`src/rtl/mem_access_stage.sv`:
```
// mem_access_stage: memory stage of the RV64I pipeline.
// Accepts one op from execute when idle. Non-memory ops are passed to
// writeback with 1-cycle latency. Loads and stores perform a request/ready
// handshake with data memory, and the result is formatted for writeback.
// Optional build macro: MEM_MISALIGN_TRAP_EN. When it is defined, misaligned
// memory ops are trapped without issuing a request. When it is undefined,
// misaligned accesses are truncated at the doubleword boundary.
module mem_access_stage #(
    parameter int XLEN = 64,
    parameter int RD_W = 5
) (
    input  logic            clk,
    input  logic            reset,
    input  logic            in_valid,
    output logic            in_ready,
    input  logic [XLEN-1:0] alu_result,
    input  logic [XLEN-1:0] store_data,
    input  logic [2:0]      funct3,
    input  logic            mem_read,
    input  logic            mem_write,
    input  logic            reg_write,
    input  logic [RD_W-1:0] rd,
    output logic            dmem_req,
    output logic            dmem_we,
    output logic [XLEN-1:0] dmem_addr,
    output logic [XLEN-1:0] dmem_wdata,
    output logic [7:0]      dmem_wstrb,
    input  logic            dmem_ready,
    input  logic [XLEN-1:0] dmem_rdata,
    output logic            wb_valid,
    output logic            wb_reg_write,
    output logic [RD_W-1:0] wb_rd,
    output logic [XLEN-1:0] wb_data,
    output logic            misalign_err
);

    typedef enum logic [0:0] {
        IDLE   = 1'b0,
        ACCESS = 1'b1
    } state_t;

    state_t state_q, state_d;

    // Attributes of the op in flight, held for formatting at completion
    logic [2:0]      op_funct3;
    logic [2:0]      op_off;
    logic            op_reg_write;
    logic [RD_W-1:0] op_rd;

    logic            accept;
    logic            is_mem;
    logic            trap;
    logic [7:0]      strb_base;
    logic [7:0]      store_strb;
    logic [XLEN-1:0] store_shifted;
    logic [XLEN-1:0] load_field;
    logic [XLEN-1:0] load_fmt;

    // Decode the incoming op: memory/non-memory, store lanes, and misalignment trap
    always_comb begin
        accept        = in_valid && (state_q == IDLE);
        is_mem        = mem_read || mem_write;
        case (funct3[1:0])
            2'b00:   strb_base = 8'h01;
            2'b01:   strb_base = 8'h03;
            2'b10:   strb_base = 8'h0F;
            default: strb_base = 8'hFF;
        endcase
        // Lanes shifted past byte 7 fall off the 8-bit result
        store_strb    = strb_base << alu_result[2:0];
        store_shifted = store_data << {alu_result[2:0], 3'b000};
`ifdef MEM_MISALIGN_TRAP_EN
        case (funct3[1:0])
            2'b00:   trap = 1'b0;
            2'b01:   trap = is_mem && alu_result[0];
            2'b10:   trap = is_mem && (alu_result[1:0] != 2'b00);
            default: trap = is_mem && (alu_result[2:0] != 3'b000);
        endcase
`else
        trap          = 1'b0;
`endif
    end

    // Extract the addressed field from the returned doubleword and extend it
    always_comb begin
        load_field = dmem_rdata >> {op_off, 3'b000};
        case (op_funct3)
            3'b000:  load_fmt = {{(XLEN-8){load_field[7]}},   load_field[7:0]};
            3'b001:  load_fmt = {{(XLEN-16){load_field[15]}}, load_field[15:0]};
            3'b010:  load_fmt = {{(XLEN-32){load_field[31]}}, load_field[31:0]};
            3'b100:  load_fmt = {{(XLEN-8){1'b0}},            load_field[7:0]};
            3'b101:  load_fmt = {{(XLEN-16){1'b0}},           load_field[15:0]};
            3'b110:  load_fmt = {{(XLEN-32){1'b0}},           load_field[31:0]};
            default: load_fmt = load_field;
        endcase
    end

    // FSM state register
    always_ff @(posedge clk) begin
        if (reset) begin
            state_q <= IDLE;
        end else begin
            state_q <= state_d;
        end
    end

    // FSM next-state: enter ACCESS on an accepted, non-trapping memory op
    always_comb begin
        state_d = state_q;
        case (state_q)
            IDLE:    if (accept && is_mem && !trap) state_d = ACCESS;
            ACCESS:  if (dmem_ready) state_d = IDLE;
            default: state_d = IDLE;
        endcase
    end

    // FSM outputs: upstream may hand over an op only while idle
    always_comb begin
        in_ready = (state_q == IDLE);
    end

    // Datapath: capture op, drive the memory request, and produce the writeback pulse
    always_ff @(posedge clk) begin
        if (reset) begin
            dmem_req     <= 1'b0;
            dmem_we      <= 1'b0;
            dmem_addr    <= '0;
            dmem_wdata   <= '0;
            dmem_wstrb   <= '0;
            wb_valid     <= 1'b0;
            wb_reg_write <= 1'b0;
            wb_rd        <= '0;
            wb_data      <= '0;
            misalign_err <= 1'b0;
            op_funct3    <= '0;
            op_off       <= '0;
            op_reg_write <= 1'b0;
            op_rd        <= '0;
        end else begin
            wb_valid     <= 1'b0;
            misalign_err <= 1'b0;
            if (accept) begin
                op_funct3    <= funct3;
                op_off       <= alu_result[2:0];
                op_reg_write <= reg_write;
                op_rd        <= rd;
                if (!is_mem) begin
                    wb_valid     <= 1'b1;
                    wb_reg_write <= reg_write;
                    wb_rd        <= rd;
                    wb_data      <= alu_result;
                end else if (trap) begin
                    wb_valid     <= 1'b1;
                    wb_reg_write <= 1'b0;
                    wb_rd        <= rd;
                    wb_data      <= alu_result;
                    misalign_err <= 1'b1;
                end else begin
                    dmem_req   <= 1'b1;
                    dmem_we    <= mem_write;
                    dmem_addr  <= {alu_result[XLEN-1:3], 3'b000};
                    dmem_wdata <= store_shifted;
                    dmem_wstrb <= mem_write ? store_strb : 8'h00;
                end
            end else if ((state_q == ACCESS) && dmem_ready) begin
                dmem_req     <= 1'b0;
                dmem_we      <= 1'b0;
                wb_valid     <= 1'b1;
                wb_rd        <= op_rd;
                wb_reg_write <= dmem_we ? 1'b0 : op_reg_write;
                // Stores report their effective address, rebuilt from the aligned address and offset
                wb_data      <= dmem_we ? {dmem_addr[XLEN-1:3], op_off} : load_fmt;
            end
        end
    end

endmodule
```
`config.mk`:
```
export PLATFORM = asap7
export DESIGN_NAME = mem_access_stage
export DESIGN_NICKNAME = d
export VERILOG_FILES = /design/src/rtl/mem_access_stage.sv
export SDC_FILE = /design/constraint.sdc
export NUM_CORES = 1
export LEC_CHECK = 0
export ABC_AREA = 1
export BUFFER_PORTS_ARGS = -buffer_cell BUFx2_ASAP7_75t_R
export CORE_MARGIN = 1.5
export CORE_UTILIZATION = 40
export CORNER = WC
export CTS_CLUSTER_DIAMETER = 20
export DETAILED_ROUTE_END_ITERATION = 10
export GPL_ROUTABILITY_DRIVEN = 0
export PLACE_DENSITY = 0.63
export SYNTH_ARGS = -nofsm -noshare
export SYNTH_HDL_FRONTEND = slang
export SYNTH_SLANG_ARGS = --single-unit
```
`constraint.sdc`:
```
# times in ps, capacitances in fF
create_clock -name clk -period 510 [get_ports clk]
set_input_delay 25.5 -clock clk [delete_from_list [all_inputs] [get_ports clk]]
set_output_delay 25.5 -clock clk [all_outputs]
set_load 2 [all_outputs]
```
`asap7_excerpts/config.mk`:
```
# From asap7/config.mk (excerpt)
# A value set with ?= is a default, which the design's own settings replace.
export DONT_USE_CELLS          = *x1p*_ASAP7* *xp*_ASAP7*
export DONT_USE_CELLS          += SDF* ICG*
export PLACE_DENSITY ?= 0.60
export MIN_ROUTING_LAYER       ?= M2
export MIN_CLK_ROUTING_LAYER   ?= M4
export MAX_ROUTING_LAYER       ?= M7
```
`asap7_excerpts/tech.lef`:
```
# From asap7/lef/asap7_tech_1x_201209.lef (excerpt)
LAYER M2
  TYPE ROUTING ;
  DIRECTION HORIZONTAL ;
  WIDTH 0.018 ;
  PITCH 0.045 0.036 ;
END M2
LAYER M3
  TYPE ROUTING ;
  DIRECTION VERTICAL ;
  PITCH 0.036 ;
  WIDTH 0.018 ;
END M3
LAYER M4
  TYPE ROUTING ;
  DIRECTION HORIZONTAL ;
  PITCH 0.048 ;
  WIDTH 0.024 ;
END M4
LAYER M5
  TYPE ROUTING ;
  DIRECTION VERTICAL ;
  PITCH 0.048 ;
  WIDTH 0.024 ;
END M5
LAYER M6
  TYPE ROUTING ;
  DIRECTION HORIZONTAL ;
  PITCH 0.064 ;
  WIDTH 0.032 ;
END M6
LAYER M7
  TYPE ROUTING ;
  DIRECTION VERTICAL ;
  PITCH 0.064 ;
  WIDTH 0.032 ;
  TYPE ROUTING ;
  DIRECTION VERTICAL ;
END M7
# From asap7/lef/asap7sc7p5t_28_R_1x_220121a.lef (excerpt)
SITE asap7sc7p5t
  CLASS CORE ;
  SIZE 0.054 BY 0.270 ;
END asap7sc7p5t
```
`asap7_excerpts/setRC.tcl`:
```
# From asap7/setRC.tcl (excerpt)
# kohm/um and fF/um, for estimates until the routed wires are extracted.
set_layer_rc -layer M2 -resistance 4.62311E-02 -capacitance 1.84542E-01
set_layer_rc -layer M3 -resistance 3.63251E-02 -capacitance 1.53955E-01
set_layer_rc -layer M4 -resistance 2.03083E-02 -capacitance 1.89434E-01
set_layer_rc -layer M5 -resistance 1.93005E-02 -capacitance 1.71593E-01
set_layer_rc -layer M6 -resistance 1.18619E-02 -capacitance 1.76146E-01
set_layer_rc -layer M7 -resistance 1.25311E-02 -capacitance 1.47030E-01
set_wire_rc -signal -resistance 3.23151E-02 -capacitance 1.73323E-01
set_wire_rc -clock -resistance 5.13971E-02 -capacitance 1.44549E-01
```
`asap7_excerpts/cells.lib`:
```
/* An excerpt, not the whole library; the values are those that the flow read. Cells: for some kinds
   of gate, the type with the most instances after synthesis (run 1). It also covers part of the
   worst setup path after layout (run 1). Delay tables are given for some arcs of that path. Further
   tables are examples, with their first few index points only. All files have the units and
   conditions of the first. Everything else is left out. */
/* asap7/lib/NLDM/asap7sc7p5t_AO_RVT_SS_nldm_211120.lib.gz */
library (asap7sc7p5t_AO_RVT_SS_nldm_211120) {
  delay_model : table_lookup;
  capacitive_load_unit (1,ff);
  leakage_power_unit : "1pW";
  time_unit : "1ps";
  voltage_unit : "1V";
  nom_temperature : 100;
  nom_voltage : 0.63;
  operating_conditions (PVT_0P63V_100C) {
    process : 1;
    temperature : 100;
    voltage : 0.63;
  }
  lu_table_template (delay_template_7x7_x1) {
    variable_1 : input_net_transition;
    variable_2 : total_output_net_capacitance;
  }
  power_lut_template (power_template_7x7_x1) {
    variable_1 : input_transition_time;
    variable_2 : total_output_net_capacitance;
  }
  cell (AOI21x1_ASAP7_75t_R) {
    area : 0.11664;
    leakage_power () {
      value : 1808.77;
    }
    pin (Y) {
      direction : output;
      function : "(!A1 * !B) + (!A2 * !B)";
      timing () {
        related_pin : "A1";
        timing_sense : negative_unate;
        timing_type : combinational;
        cell_rise (delay_template_7x7_x1) {
          index_1 ("5, 10, 20, 40, 80, 160, 320");
          index_2 ("0.36, 0.72, 1.44, 2.88, 5.76, 11.52, 23.04");
          values ( \
            "12.0445, 14.5027, 19.2358, 28.4941, 46.7844, 83.2488, 156.093", \
            "13.2334, 15.7095, 20.5111, 29.8034, 48.1686, 84.6802, 157.545", \
            "15.4834, 18.0804, 22.9073, 32.2839, 50.7573, 87.3244, 160.186", \
            "18.338, 21.5428, 27.2015, 37.0366, 55.6323, 92.2663, 165.26", \
            "22.2582, 26.2221, 33.3225, 45.2268, 65.6688, 102.351, 175.213", \
            "27.0795, 32.3916, 41.392, 56.5063, 81.243, 122.279, 195.439", \
            "33.5849, 40.2557, 51.9397, 71.538, 102.862, 152.812, 235.795" \
          );
        }
      }
      internal_power () {
        related_pin : "B";
        when : "(!A1 * !A2)";
        rise_power (power_template_7x7_x1) {
          index_1 ("5, 10, 20");
          index_2 ("0.36, 0.72");
          values ( \
            "0.200652, 0.203109", \
            "0.197194, 0.198497", \
            "0.193203, 0.194486" \
          );
        }
      }
    }
    pin (A1) {
      direction : input;
      capacitance : 1.02945;
    }
    pin (A2) {
      direction : input;
      capacitance : 0.885352;
    }
    pin (B) {
      direction : input;
      capacitance : 1.06635;
    }
  }
}
/* asap7/lib/NLDM/asap7sc7p5t_INVBUF_RVT_SS_nldm_220122.lib.gz */
library (asap7sc7p5t_INVBUF_RVT_SS_nldm_211120) {
  cell (INVx1_ASAP7_75t_R) {
    area : 0.04374;
    leakage_power () {
      value : 707.158;
    }
    pin (Y) {
      direction : output;
      function : "!A";
    }
    pin (A) {
      direction : input;
      capacitance : 0.578766;
    }
  }
}
/* asap7/lib/NLDM/asap7sc7p5t_OA_RVT_SS_nldm_211120.lib.gz */
library (asap7sc7p5t_OA_RVT_SS_nldm_211120) {
  cell (OA21x2_ASAP7_75t_R) {
    area : 0.10206;
    leakage_power () {
      value : 2495.68;
    }
    pin (Y) {
      direction : output;
      function : "(A1 * B) + (A2 * B)";
    }
    pin (A1) {
      direction : input;
      capacitance : 0.513005;
    }
    pin (A2) {
      direction : input;
      capacitance : 0.542924;
    }
    pin (B) {
      direction : input;
      capacitance : 0.531608;
    }
  }
}
/* asap7/lib/NLDM/asap7sc7p5t_SEQ_RVT_SS_nldm_220123.lib */
library (asap7sc7p5t_SEQ_RVT_SS_nldm_220123) {
  power_lut_template (passive_power_template_7x1) {
    variable_1 : input_transition_time;
  }
  cell (DFFHQNx1_ASAP7_75t_R) {
    area : 0.2916;
    leakage_power () {
      value : 3148.24;
    }
    pin (QN) {
      direction : output;
      function : "IQN";
    }
    pin (CLK) {
      direction : input;
      capacitance : 0.446638;
      internal_power () {
        when : "(!D * !QN)";
        fall_power (passive_power_template_7x1) {
          index_1 ("5, 10, 20");
          values ( \
            "0.451302, 0.449199, 0.445102" \
          );
        }
      }
    }
    pin (D) {
      direction : input;
      capacitance : 0.524726;
    }
    ff (IQN,IQNN) {
      clocked_on : "CLK";
      next_state : "!D";
    }
  }
}
/* asap7/lib/NLDM/asap7sc7p5t_SIMPLE_RVT_SS_nldm_211120.lib.gz */
library (asap7sc7p5t_SIMPLE_RVT_SS_nldm_211120) {
  lu_table_template (delay_template_7x7_x1) {
    variable_1 : input_net_transition;
    variable_2 : total_output_net_capacitance;
  }
  cell (NAND2x1_ASAP7_75t_R) {
    area : 0.08748;
    leakage_power () {
      value : 1019.9;
    }
    pin (Y) {
      direction : output;
      function : "(!A) + (!B)";
      timing () {
        related_pin : "A";
        timing_sense : negative_unate;
        timing_type : combinational;
        cell_fall (delay_template_7x7_x1) {
          index_1 ("5, 10, 20, 40, 80, 160, 320");
          index_2 ("0.72, 1.44, 2.88, 5.76, 11.52, 23.04, 46.08");
          values ( \
            "10.402, 13.6025, 19.934, 32.554, 57.7606, 108.158, 208.919", \
            "12.0322, 15.2586, 21.6163, 34.2424, 59.4611, 109.865, 210.637", \
            "14.6827, 18.1063, 24.5065, 37.1576, 62.3612, 112.783, 213.525", \
            "18.3263, 22.4295, 29.7093, 42.6, 67.7948, 118.3, 218.948", \
            "23.3257, 28.7459, 37.6811, 52.6073, 78.271, 128.941, 229.611", \
            "28.8695, 36.6375, 48.7152, 67.6634, 98.083, 150.588, 250.867", \
            "33.6787, 45.0014, 62.3365, 88.6727, 127.749, 188.975, 294.827" \
          );
        }
      }
    }
    pin (A) {
      direction : input;
      capacitance : 0.924899;
    }
    pin (B) {
      direction : input;
      capacitance : 0.924444;
    }
  }
}
```
After elaboration in Yosys (flattened, before gate mapping)

Cells that the tools add are included.

Input bits: 207
Register bits: 219
Logic and storage cells: 62
Output and inout port bits: 211

Bitwise logic cells: 1
Mux-type cells: 25
Equality and inequality tests: 9
Reductions and logical operators: 10
Shift operators: 3

Operators with widths:

| cell                 | count |
|---|---|
| $pmux W64 S6         | 1 |
| $mux W64             | 4 |
| $shl A64 B6 Y64      | 1 |
| $shr A64 B6 Y64      | 1 |
| $pmux W8 S3          | 1 |
| $mux W5              | 3 |
| $mux W1              | 14 |
| $eq A3 B3 Y1 const B | 3 |
| $mux W8              | 1 |
| $shl A8 B3 Y8        | 1 |
| $reduce_and A2 Y1    | 3 |
| $eq A3 B1 Y1 const B | 1 |
| $eq A3 B2 Y1 const B | 1 |
| $logic_and A1 B1 Y1  | 3 |
| $logic_not A3 Y1     | 1 |
| $eq A2 B1 Y1 const B | 1 |
| $eq A2 B2 Y1 const B | 1 |
| $logic_not A2 Y1     | 1 |
| $ne A2 B1 Y1 const B | 1 |
| $ne A2 B2 Y1 const B | 1 |
| $pmux W1 S2          | 1 |
| $reduce_bool A2 Y1   | 1 |
| $logic_or A1 B1 Y1   | 1 |
| $not A1 Y1           | 1 |

Logic depth before layout (Yosys ltp)

Gate-level depths: netlist (run 1).

Depth after elaboration: 5
Gate-level depth with buffers: 12
Mapped depth without buffers: 9

Least setup slack after synthesis (run 1)

Ideal clock, no wire load.

Path kind: register to register
Start point: reg state_q
End point: reg wb_data[53]
Buffers on the path: 4
Cell stages (with the launch flop): 11
Setup time: 30.0 ps
Path slack: 54.4 ps
Data required time: 480.0 ps
Clock period less this slack: 455.6 ps
Arrival time: 425.6 ps
Path through: DFFHQNx1 > BUFx3 > AND2x4 > INVx3 > OA21x2 > BUFx6f > AND2x2 > BUFx6f > BUFx2 > NAND2x1 > OAI21x1

Longest elaborated chain between the ends: 4
Elaborated cells between the ends (all ways): 7
Classes of those cells: eq/ne: 1; mux: 1; bitwise: 1; reduce/logical: 4

RTL lines:

| what                                                         | RTL line | RTL |
|---|---|---|
| start, declared                                              | 42       | `state_t state_q, state_d;` |
| start signal, assigned                                       | 103      | `state_q <= state_d;` |
| $not A1 Y1                                                   | n/a      |  |
| $logic_and A1 B1 Y1                                          | 61       | `accept = in_valid && (state_q == IDLE);` |
| $ne A2 B2 Y1 (no line) or $reduce_bool A2 Y1 (tied branches) | n/a      |  |
| $reduce_and A2 Y1 (no line)                                  | n/a      |  |
| end signal, assigned                                         | 151      | `wb_data <= alu_result;` |
| end signal, assigned                                         | 156      | `wb_data <= alu_result;` |
| end signal, assigned                                         | 172      | `wb_data <= dmem_we ? {dmem_addr[XLEN-1:3], op_off} : load_fmt;` |
| end, declared                                                | 33       | `output logic [XLEN-1:0] wb_data,` |

Parallel ways exist; a longest one is shown, timed or not.
A chain may end at the register's enable or synchronous reset.

Worst setup path in the final report (run 1)

Start point: reg op_off[1]
End point: reg wb_data[41]

Longest elaborated chain between the ends: 5

RTL lines:

| what                   | RTL line | RTL |
|---|---|---|
| start, declared        | 46       | `logic [2:0] op_off;` |
| start signal, assigned | 144      | `op_off <= alu_result[2:0];` |
| $shr A64 B6 Y64        | 86       | `load_field = dmem_rdata >> {op_off, 3'b000};` |
| $pmux W64 S6           | 87       | `case (op_funct3)` |
| $mux W64               | 172      |  |
| $mux W64               | 165      | `end else if ((state_q == ACCESS) && dmem_ready) begin` |
| $mux W64               | 142      | `if (accept) begin` |

Every way passes these cells. The select of a mux whose other input is x is not followed.

Use of the excerpt's cells after synthesis (run 1)

Instances and area:

| cell             | count | area of all instances (um^2) |
|---|---|---|
| INVx1            | 276   | 12.072 |
| DFFHQNx1         | 219   | 63.860 |
| NAND2x1          | 219   | 19.158 |
| AOI21x1          | 181   | 21.112 |
| OA21x2           | 150   | 15.309 |
| other types (29) | 911   | 93.429 |
| total            | 1956  | 224.940 |

Slew, load and delay along the final worst setup path (run 1)

Extracted parasitics: loads include the wires, and delays are computed at the effective capacitance, not at the whole load.

Path kind: register to register
Launch clock arrival: 120.1 ps

Arc by arc:

| cell     | timing arc | edge in and out | wire delay to the input (ps) | slew at the input (ps) | fanout | output load (fF) | arc delay (ps) |
|---|---|---|---|---|---|---|---|
| DFFHQNx3 | CLK to QN  | rise to fall    | 0.0                          | 21.5                   | 15     | 14.96            | 153.3 |
| INVx3    | A to Y     | fall to rise    | 0.9                          | 98.7                   | 5      | 4.60             | 38.6 |
| BUFx4    | A to Y     | rise to rise    | 0.2                          | 49.5                   | 28     | 27.46            | 89.2 |
| NAND2x1  | A to Y     | rise to fall    | 7.0                          | 115.4                  | 2      | 2.21             | 37.7 |
| AOI21x1  | A1 to Y    | fall to rise    | 0.1                          | 40.7                   | 1      | 2.04             | 31.3 |
| AOI21x1  | B to Y     | rise to fall    | 0.4                          | 50.3                   | 1      | 1.34             | 24.9 |
| NAND3x1  | B to Y     | fall to rise    | 0.1                          | 32.1                   | 1      | 2.53             | 39.1 |
| AOI21x1  | A2 to Y    | rise to fall    | 0.7                          | 54.9                   | 1      | 1.36             | 24.6 |
| OAI21x1  | A2 to Y    | fall to rise    | 0.2                          | 56.7                   | 1      | 0.57             | 24.1 |

Arrival time: 592.5 ps
Data required time: 604.9 ps
Path slack: 12.4 ps

==> results of run 1 <==
-- sequential cells by signal, indices dropped and copies added, names as in the netlist --
| name | flops |
|---|---|
| op_funct3 | 3 |
| dmem_wdata | 64 |
| op_reg_write | 1 |
| wb_rd | 5 |
| op_off | 3 |
| dmem_addr | 61 |
| wb_reg_write | 1 |
| dmem_we | 1 |
| dmem_wstrb | 8 |
| state_q | 1 |
| dmem_req | 1 |
| op_rd | 5 |
| wb_data | 64 |
| wb_valid | 1 |
-- per-stage QoR --
step | hold WS [ps] | utilization [%]
after detailed placement | 70.33 | 45.72
after global routing | 0.2231 | 50.61
after floorplan | 37.71 | -
after CTS | 0.2643 | 50.58
after global placement | 68.51 | 45.72
final | 5.836 | 50.61
-- final cells by class --
class / count / area (um^2)
fill: 2948 / 274.4
multi-input combinational: 1275 / 134.4
sequential: 219 / 63.95
timing repair buffer: 767 / 57.97
inverter: 283 / 12.77
clock buffer: 24 / 6.240
tap: 174 / 5.074
clock inverter: 2 / 0.6415
tie: 4 / 0.1750
-- power by group through the flow --
stage                     Sequential [mW]  Combinational, mW  Clock (mW)
final                               0.459              0.430       0.358
after global routing                0.460              0.448       0.372
after detailed placement            0.472              0.397           0
after global placement              0.471              0.396           0
after floorplan                     0.468              0.297           0
after CTS                           0.460              0.428       0.360
-- synthesized netlist by cell type (all sizes together) --
| cell type | instances |
|---|---|
| AND2 | 103 |
| AND3 | 33 |
| AND4 | 1 |
| AO21 | 162 |
| AO22 | 23 |
| AO32 | 21 |
| AOI21 | 181 |
| AOI211 | 2 |
| AOI22 | 18 |
| AOI221 | 40 |
| BUF | 178 |
| DFFHQN | 219 |
| INV | 283 |
| NAND2 | 222 |
| NAND3 | 32 |
| NOR2 | 93 |
| OA21 | 150 |
| OA211 | 26 |
| OA22 | 9 |
| OAI21 | 109 |
| OAI22 | 10 |
| OR3 | 40 |
| TIELO | 1 |
-- final timing paths --
| check | to | slack [ps] | from |
|---|---|---|---|
| worst max-delay path | wb_data[41]$_SDFFE_PP0P_ | 12 | op_off[1]$_SDFFE_PP0P_ |
| worst min-delay path | dmem_addr[46]$_SDFFE_PP0P_ | 6 | alu_result[46] |
| worst max register to register | wb_data[41]$_SDFFE_PP0P_ | 12 | op_off[1]$_SDFFE_PP0P_ |
| worst min register to register | wb_data[13]$_SDFFE_PP0P_ | 77 | wb_data[13]$_SDFFE_PP0P_ |
-- layer usage --
layer	global-route usage, %	wire length [um]	up-vias
M3	25.27	3638	1490
M7	0	0	-
M4	4.161	928	241
M1	-	-	7696
M6	0	0	0
M5	2.485	277	0
M2	27.94	2778	11150
-- repair_timing --
action	in CTS	in global routing
hold buffers	276	1
resized for setup	0	5
hold endpoints to repair	179	1
setup endpoints to repair	0	24
-- cell families after synthesis --
group / after synthesis / synth area share [%]
AO/OA/AOI/OAI: 751 / 38.11
AND/OR/NAND/NOR: 524 / 21.60
buffers and inverters: 461 / 11.88
flip-flops: 219 / 28.39
other: 1 / 0.01945
-- worst min-delay path: stages --
cell and delay (ps):
BUFx2_ASAP7_75t_R 23, BUFx2_ASAP7_75t_R 26, BUFx2_ASAP7_75t_R 27, NOR2x1_ASAP7_75t_R 20, AOI221x1_ASAP7_75t_R 23
==> impl_results.md, run 1 <==
* Area enclosed by the die boundary at just over 700 um^2
* Starting density of the core at 40.49%
* Buffers from clock root to sink, at most at 3
* Number of placement rows at 87
* Final critical path time including I/O delays and setup at between 400 and 500 ps
* Count of distinct cell types in the synthesized netlist at 34
* Finish-stage setup viols at 0
* Critical Path Fanout Max at 28
* Type of element launching the critical path: register
* Layout Skew at approximately 14 ps
* Sequence of cells on the critical path: INVx3 -> BUFx4 -> NAND2x1 -> AOI21x1 -> AOI21x1 -> NAND3x1 -> AOI21x1 -> OAI21x1
* Number of clock sinks seen by CTS at between 200 and 250
* Number of top-level design ports at between 400 and 500
* Area growth syn-to-layout at 25.01%
* DRT antenna net count at 0
* Per-instance average area after synthesis at 0.1150 um^2
* Global-route usage over all layers at between 10% and 20%
* Worst-skew pair later-pin latency at approximately 130 ps
* Total power at 1.247 mW
* Achievable Freq at 2.009 GHz
* Post-route fraction of the period consumed by the critical path at between 90% and 100%
* Largest net degree at the start of global routing at between 70 and 80
* Gate Count Post-Synth at 1,956
* Setup WS pre-CTS at roughly 16 ps
* IO buf count at about 410
* Seq cells post-synth at ~220
* Slowest stage cell, crit path: DFFHQNx3_ASAP7_75t_R
* Combinational cell fraction of total power at around 35%
* Die height at roughly 27 um
* Highest-count cells in the layout ignoring fill and taps: 725 x BUFx2_ASAP7_75t_R, 270 x INVx1_ASAP7_75t_R, 219 x NAND2x1_ASAP7_75t_R
* Static Leakage at 3487 nW
* First-pass detailed-route iteration total at 3
* IR Drop Worst-Case VDD at 0.001836 V
* Slew @ Worst Pin at around 300 ps
* Global-route wire length before repair at around 11 mm
* Number of slew-limit violations in the final report at 0
* Synth top area cells: DFFHQNx1_ASAP7_75t_R 28%, AOI21x1_ASAP7_75t_R 9.4%, NAND2x1_ASAP7_75t_R 8.5%, OA21x2_ASAP7_75t_R 6.8%, AO21x1_ASAP7_75t_R 6.3%
* Critical Path End Type: register
* Total vias in the final route at 20,570
* Max-slew headroom at the worst pin at under 10%
* Clock input transition at the sequential cells of the worst setup and hold paths at between 20 and 25 ps
* Area after DPL at 254.0 um^2
* Post-synthesis instance area at 224.9 um^2
* Sum Neg Setup Slack at 0 ps
* Total placed cells including tap cells at around 2,400
* Total detailed-routing wirelength at ~7.6 mm
* Die extent in x at 26.71 um
* Psw at ~410 uW
* Setup repair after global routing missed its margin: no
* R2R cell count at 8
* Drt first-iter violations at between 300 and 400
* Number of design rule violations left after detail routing at 0
* Ratio of cells with drive above 1 in the final layout at between 40% and 50%
* Number of cells in the finished layout apart from fillers at between 2,000 and 3,000
* Worst Path Arrival at 593 ps
* Min-Delay Path Class: in -> reg
* Routed len/inst at around 2.8 um
* Final hold viol count at 0
* Number of maximum-capacitance violations at 0
* Min setup slack post-route at around 12 ps
* Clock tree root driver cell: BUFx8_ASAP7_75t_R
* Number of clock buffers inserted by TritonCTS at 16
* Register area share after synthesis at between 20 and 30%
* Classification of the worst setup path: reg -> reg
* Final-stage net count at approximately 2,800
* Diode count at 0
* Status: finished clean
* Area of the core region at 555.6 um^2
* Overflow after GRT at 0
* Slowest stage delay, CP at between 150 and 200 ps
* Most frequent standard cell in the layout excluding fill and tap cells: BUFx2_ASAP7_75t_R
* Sw frac at between 30 and 40%
* Area fraction of the dominant cell type after synthesis at 28.39%
* CP bufs+invs at 2
* Sequential Power Share at ~37%
* Drt via density at about 7.5
* TritonCTS clock tree: done
* Count of cells along the worst hold path at 5
* Most frequent cell on the critical path: AOI21x1_ASAP7_75t_R
* Ratio of total power to cell area at about 4400 nW/um^2
* Warnings, synthesis at 1
* Worst path required time at ~600 ps
* Post-CTS setup repair buffer count at 0
* H-tree depth at 1
* Via count of the first global-routing pass at roughly 18,000
* Relative contribution of the clock network to total power at roughly 29%
* Family of cells with the greatest summed delay on the critical path: flip-flops
* Post-DP HPWL at around 5.7 mm
* Library cell occupying the most area in the post-synthesis netlist: DFFHQNx1_ASAP7_75t_R
* Final design area excluding fillers at around 280 um^2
* Internal Pwr Total at 830.0 uW
* Cell count along the critical path at 8
Note: power is estimated with default switching activity, not from simulation.
==> run 2: changes to the inputs <==
clock period = 580 ps   (was 510 ps; I/O delays follow)
==> run 2 against run 1 <==
Compared with the run above: count of clock-buffer cells in the layout shrank 2; register-to-register slack gained 8 ps; routed wire length shrank 0.28%; clock power shrank 17%; worst hold slack lost 2.1 ps; cell area shrank 1.5%; cell count shrank 1.5%; setup slack gained 8.0 ps.
==> impl_results.md, run 2 (same netlist as run 1, synthesis figures left out) <==
* Status: finished clean
* Most frequent standard cell in the layout excluding fill and tap cells: BUFx2_ASAP7_75t_R
* Internal Pwr Total at a little over 700 uW
* Multi-input combinational cell area at roughly 130 um^2
* Psw at between 300 and 400 uW
* Final hold viol count at 0
* Critical Path Fanout Max at 42
* Global-route usage over all layers at around an eighth
* Hold Worst Slack at 3.691 ps
* Layout Skew at approximately 14 ps
* IO buf count at 413
* Area of the core region at between 500 and 600 um^2
* Via count of the first global-routing pass at ~19,000
* Post-DP HPWL at between 5 and 6 mm
* Highest-count cells in the layout ignoring fill and taps: 692 x BUFx2_ASAP7_75t_R, 271 x INVx1_ASAP7_75t_R, 219 x NAND2x1_ASAP7_75t_R
* Max-slew headroom at the worst pin at ~14%
* Slew @ Worst Pin at 274.2 ps
* Type of element launching the critical path: register
* Number of top-level design ports at approximately 420
* Number of maximum-capacitance violations at 0
* Drt first-iter violations at about 380
* Worst Path Arrival at between 600 and 700 ps
* Sequential standard cell area at around 64 um^2
* Static Leakage at 3403 nW
* TritonCTS clock tree: done
* Die height at between 20 and 30 um
* Classification of the worst setup path: reg -> reg
* Area growth syn-to-layout at 23.08%
* Drt via density at ~7.5
* Post-CTS setup repair buffer count at 0
* Worst path required time at around 690 ps
* Area enclosed by the die boundary at roughly 710 um^2
* Clock input transition at the sequential cells of the worst setup and hold paths at roughly 23 ps
* Diode count at 0
* Clock tree root driver cell: BUFx8_ASAP7_75t_R
* Number of placement rows at 87
* Count of filler cells inserted in the layout at between 2,000 and 3,000
* Final critical path time including I/O delays and setup at around 560 ps
* Relative contribution of the clock network to total power at roughly 28%
* Achievable Freq at roughly 1.8 GHz
* Setup WS pre-CTS at ~50 ps
* Number of design rule violations left after detail routing at 0
* Setup repair after global routing missed its margin: no
* Total placed cells including tap cells at between 2,000 and 2,500
* First-pass detailed-route iteration total at 4
* IR Drop Worst-Case VDD at 0.001765 V
* Worst-skew pair later-pin latency at 125 ps
* Combinational cell fraction of total power at 34.7%
* Post-route fraction of the period consumed by the critical path at between 90% and 100%
* Die extent in x at between 20 and 30 um
* Area after DPL at approximately 250 um^2
* Sum Neg Setup Slack at 0 ps
* DRT antenna net count at 0
* Total detailed-routing wirelength at about 7.6 mm
* Number of clock buffers inserted by TritonCTS at 15
* Buffers from clock root to sink, at most at 3
* Final design area excluding fillers at 276.9 um^2
* Min setup slack post-route at a little over 20 ps
* Global-route wire length before repair at between 10 and 15 mm
* H-tree depth at 1
* Sw frac at ~34%
* Critical Path End Type: register
* Overflow after GRT at 0
* Sequential Power Share at between 30% and 40%
* Largest net degree at the start of global routing at 95
* Ratio of cells with drive above 1 in the final layout at between 40% and 50%
* Routed len/inst at between 2 and 3 um
* Min-Delay Path Class: in -> reg
* Number of clock sinks seen by CTS at roughly 220
* Total vias in the final route at slightly above 20,000
* Finish-stage setup viols at 0
* Number of cells in the finished layout apart from fillers at 2,707
* Top Registers: dmem_wdata: 64 flops, wb_data: 64 flops, dmem_addr: 61 flops
* Number of slew-limit violations in the final report at 0
* Ratio of total power to cell area at between 3000 and 4000 nW/um^2
* Final-stage net count at approximately 2,700
* Starting density of the core at 40.49%
[run 2: final timing paths]
path	startpoint	to	slack [ps]	depth (start not counted)
setup / recovery	op_off[0]$_SDFFE_PP0P_	wb_data[24]$_SDFFE_PP0P_	20	10
hold / removal	alu_result[7]	wb_data[7]$_SDFFE_PP0P_	4	4
setup reg to reg	op_off[0]$_SDFFE_PP0P_	wb_data[24]$_SDFFE_PP0P_	20	10
hold reg to reg	wb_data[5]$_SDFFE_PP0P_	wb_data[5]$_SDFFE_PP0P_	77	1
[run 2: routing by layer]
layer  wire length, um  vias up  track usage, %
M6                   0        0               0
M7                   0        -               0
M1                   -     7613               -
M3                3525     1504           24.62
M5                 333        0           3.099
M2                2763    11050           27.69
M4                 978      253           4.736
[run 2: layout make-up]
| type | count | area share, % |
|---|---|---|
| multi-input combinational | 1275 | 48.51 |
| inverter | 283 | 4.608 |
| timing repair buffer | 726 | 19.67 |
| clock inverter | 4 | 0.2422 |
| sequential | 219 | 23.10 |
| tap | 174 | 1.833 |
| clock buffer | 22 | 1.970 |
| tie | 4 | 0.06319 |
[run 2: power by group through the flow]
stage,combinational (mW),sequential [mW],clock [mW]
2_1_floorplan,0.261,0.412,0
5_1_grt,0.388,0.405,0.308
4_1_cts,0.370,0.404,0.296
3_5_place_dp,0.345,0.415,0
3_3_place_gp,0.343,0.415,0
6_report,0.371,0.404,0.296
[run 2: worst max-delay path, stage by stage, from the launching register on]
cell and delay, ps:
DFFHQNx3_ASAP7_75t_R 118, BUFx6f_ASAP7_75t_R 54, BUFx5_ASAP7_75t_R 91, NAND2x1_ASAP7_75t_R 47
OAI21x1_ASAP7_75t_R 31, OA21x2_ASAP7_75t_R 42, OA21x2_ASAP7_75t_R 26, OA21x2_ASAP7_75t_R 42
OAI21x1_ASAP7_75t_R 21, AOI21x1_ASAP7_75t_R 18, BUFx2_ASAP7_75t_R 32
[run 2: stage by stage]
step	total power [mW]	utilization, %
6_report	1.071	49.83
3_3_place_gp	0.7582	45.33
2_1_floorplan	0.6733	-
3_5_place_dp	0.7597	45.33
4_1_cts	1.070	49.75
5_1_grt	1.100	49.83
[run 2: what timing repair did]
item	in CTS	in global routing
hold buffers	253	6
resized for setup	0	2
hold endpoints to repair	176	6
setup endpoints to repair	0	1
==> run 3: changes to the inputs <==
CORE_ASPECT_RATIO = 0.6   (was not set)
HOLD_SLACK_MARGIN = 3.0   (was not set)
SLEW_MARGIN = 5   (was not set)
==> run 3 against run 2 <==
Compared with the run above: critical path depth is the same; count of clock-buffer cells in the layout fell by 3; clock skew fell by 3.1 ps; register-to-register slack better by 17 ps; routed wire length is 1.3% higher; cell count up 0.78%; sequential power barely moved.
==> impl_results.md, run 3 (same netlist as run 1, synthesis figures left out) <==
* GR M3 Demand/Resource at 21.96%
* Number of design rule violations left after detail routing at 0
* Critical Path End Type: register
* Number of placement rows at 67
* Drt via density at about 7.6
* Number of top-level design ports at around 420
* Overflow after GRT at 0
* Static Leakage at 3421 nW
* Classification of the worst setup path: reg -> reg
* Status: finished clean
* IO buf count at 413
* Clock input transition at the sequential cells of the worst setup and hold paths at 24 ps
* Area growth syn-to-layout at 23.90%
* GR peak layer: M2
* Type of element launching the critical path: register
* Layout Skew at roughly 11 ps
* Die extent in x at around 34 um
* Number of clock buffers inserted by TritonCTS at 15
* H-tree depth at 1
* Slack of the worst reg-to-reg path at roughly 37 ps
* Min setup slack post-route at between 30 and 40 ps
* Finish-stage setup viols at 0
* R2R cell count at 10
* GRT M4 Usage at approximately 5%
* Ratio of cells with drive above 1 in the final layout at 42.50%
* Worst-skew pair later-pin latency at 122 ps
* Global-route wire length before repair at between 10 and 15 mm
* Number of slew-limit violations in the final report at 0
* Worst setup path endpoint: wb_data[36]$_SDFFE_PP0P_
* Highest-count cells in the layout ignoring fill and taps: 723 x BUFx2_ASAP7_75t_R, 271 x INVx1_ASAP7_75t_R, 219 x NAND2x1_ASAP7_75t_R
* Slew @ Worst Pin at 225.0 ps
* Worst path required time at between 600 and 700 ps
* Reg-to-reg startpoint: op_off[0]$_SDFFE_PP0P_
* IR Drop Worst-Case VDD at ~0.002 V
* Largest net degree at the start of global routing at roughly 80
* Buffers from clock root to sink, at most at 3
* Routed len/inst at approximately 2.8 um
* Worst Path Arrival at 652 ps
* Critical Path Fanout Max at 17
* Total vias in the final route at just over 20,000
* Area enclosed by the die boundary at 718.3 um^2
* Start point of the critical path: op_off[0]$_SDFFE_PP0P_
* Total placed cells including tap cells at 2,414
* Top Registers: dmem_wdata: 64 flops, wb_data: 64 flops, dmem_addr: 61 flops
* Count of cells along the worst hold path at 5
* TritonCTS clock tree: done
* Via count of the first global-routing pass at roughly 19,000
* Min-Delay Path Class: in -> reg
* Max-slew headroom at the worst pin at a little under 30%
* Critical register-to-register path endpoint: wb_data[36]$_SDFFE_PP0P_
* Clock tree root driver cell: BUFx8_ASAP7_75t_R
* Starting density of the core at 40.68%
* Final hold viol count at 0
* Die height at about 21 um
* First-pass detailed-route iteration total at 4
* Area of the core region at 552.9 um^2
* Final-stage net count at 2,758
* Finished Core Util at around half
* Global-route usage over all layers at 12.41%
* Number of clock sinks seen by CTS at between 200 and 250
* Achievable Freq at 1.841 GHz
* Most frequent standard cell in the layout excluding fill and tap cells: BUFx2_ASAP7_75t_R
* Diode count at 0
* Post-DP HPWL at approximately 5.8 mm
* Setup WS pre-CTS at 56.40 ps
* Post-route fraction of the period consumed by the critical path at a little over nine tenths
* Number of cells in the finished layout apart from fillers at about 2,700
* Setup repair after global routing missed its margin: no
* Sum Neg Setup Slack at 0 ps
* M2 usage in global routing at a little under a third
* Final critical path time including I/O delays and setup at around 540 ps
* Drt first-iter violations at 364
* Ratio of total power to cell area at 3808 nW/um^2
* Number of maximum-capacitance violations at 0
* DRT antenna net count at 0
* Total detailed-routing wirelength at 7.698 mm
-- run 3: final cells by class --
class / count / area [um^2]
well taps: 168 / 4.899
clock inverters: 7 / 1.648
repair buffers: 753 / 56.21
tie cells: 4 / 0.1750
multi-input cells: 1275 / 134.3
clock buffers: 19 / 4.753
fillers: 2893 / 274.2
inverters: 283 / 12.76
flip-flops and latches: 219 / 63.95
-- run 3: report_power, final --
group          switching, mW  total [mW]  internal (mW)
clock                  0.142       0.282          0.140
sequential            0.0143       0.404          0.389
combinational          0.212       0.375          0.161
-- run 3: how the worst min path moves through the flow --
stage / startpoint / end
floorplan: alu_result[63] / wb_data[63]$_SDFFE_PP0P_
global placement: alu_result[17] / wb_data[17]$_SDFFE_PP0P_
detailed placement: alu_result[27] / wb_data[27]$_SDFFE_PP0P_
CTS: rd[0] / op_rd[0]$_SDFFE_PP0P_
global route: rd[0] / op_rd[0]$_SDFFE_PP0P_
finish: store_data[49] / dmem_wdata[49]$_SDFFE_PP0P_
-- run 3: routing by layer --
layer / share of wire (%) / wire length, um
M2: 39 / 3001
M3: 42 / 3239
M4: 14 / 1045
M5: 5.3 / 410
M6: 0 / 0
M7: 0.013 / 1
-- run 3: worst max-delay path, cell delays in order, from the launching register on --
cell and delay (ps):
DFFHQNx3_ASAP7_75t_R 120, BUFx2_ASAP7_75t_R 65, NAND2x1_ASAP7_75t_R 42, AOI21x1_ASAP7_75t_R 28, OAI21x1_ASAP7_75t_R 35, NAND2x2_ASAP7_75t_R 25, NAND2x2_ASAP7_75t_R 65, BUFx6f_ASAP7_75t_R 70
NAND3x1_ASAP7_75t_R 26, AOI21x1_ASAP7_75t_R 25, OAI21x1_ASAP7_75t_R 20
-- run 3: stage by stage --
step | instance area, um^2 | power, mW | hold WS (ps)
global placement | 251.3 | 0.7569 | 73.62
floorplan | 225.1 | 0.6733 | 41.21
CTS | 278.6 | 1.061 | 3.041
detailed placement | 251.3 | 0.7590 | 74.16
global route | 278.7 | 1.092 | 3.077
finish | 278.7 | 1.061 | 6.833
-- run 3: timing repair --
item | CTS | global route
hold endpoints to repair | 177 | 1
setup buffers | 0 | 0
gates resized for setup | 0 | 0
hold buffers | 287 | 1
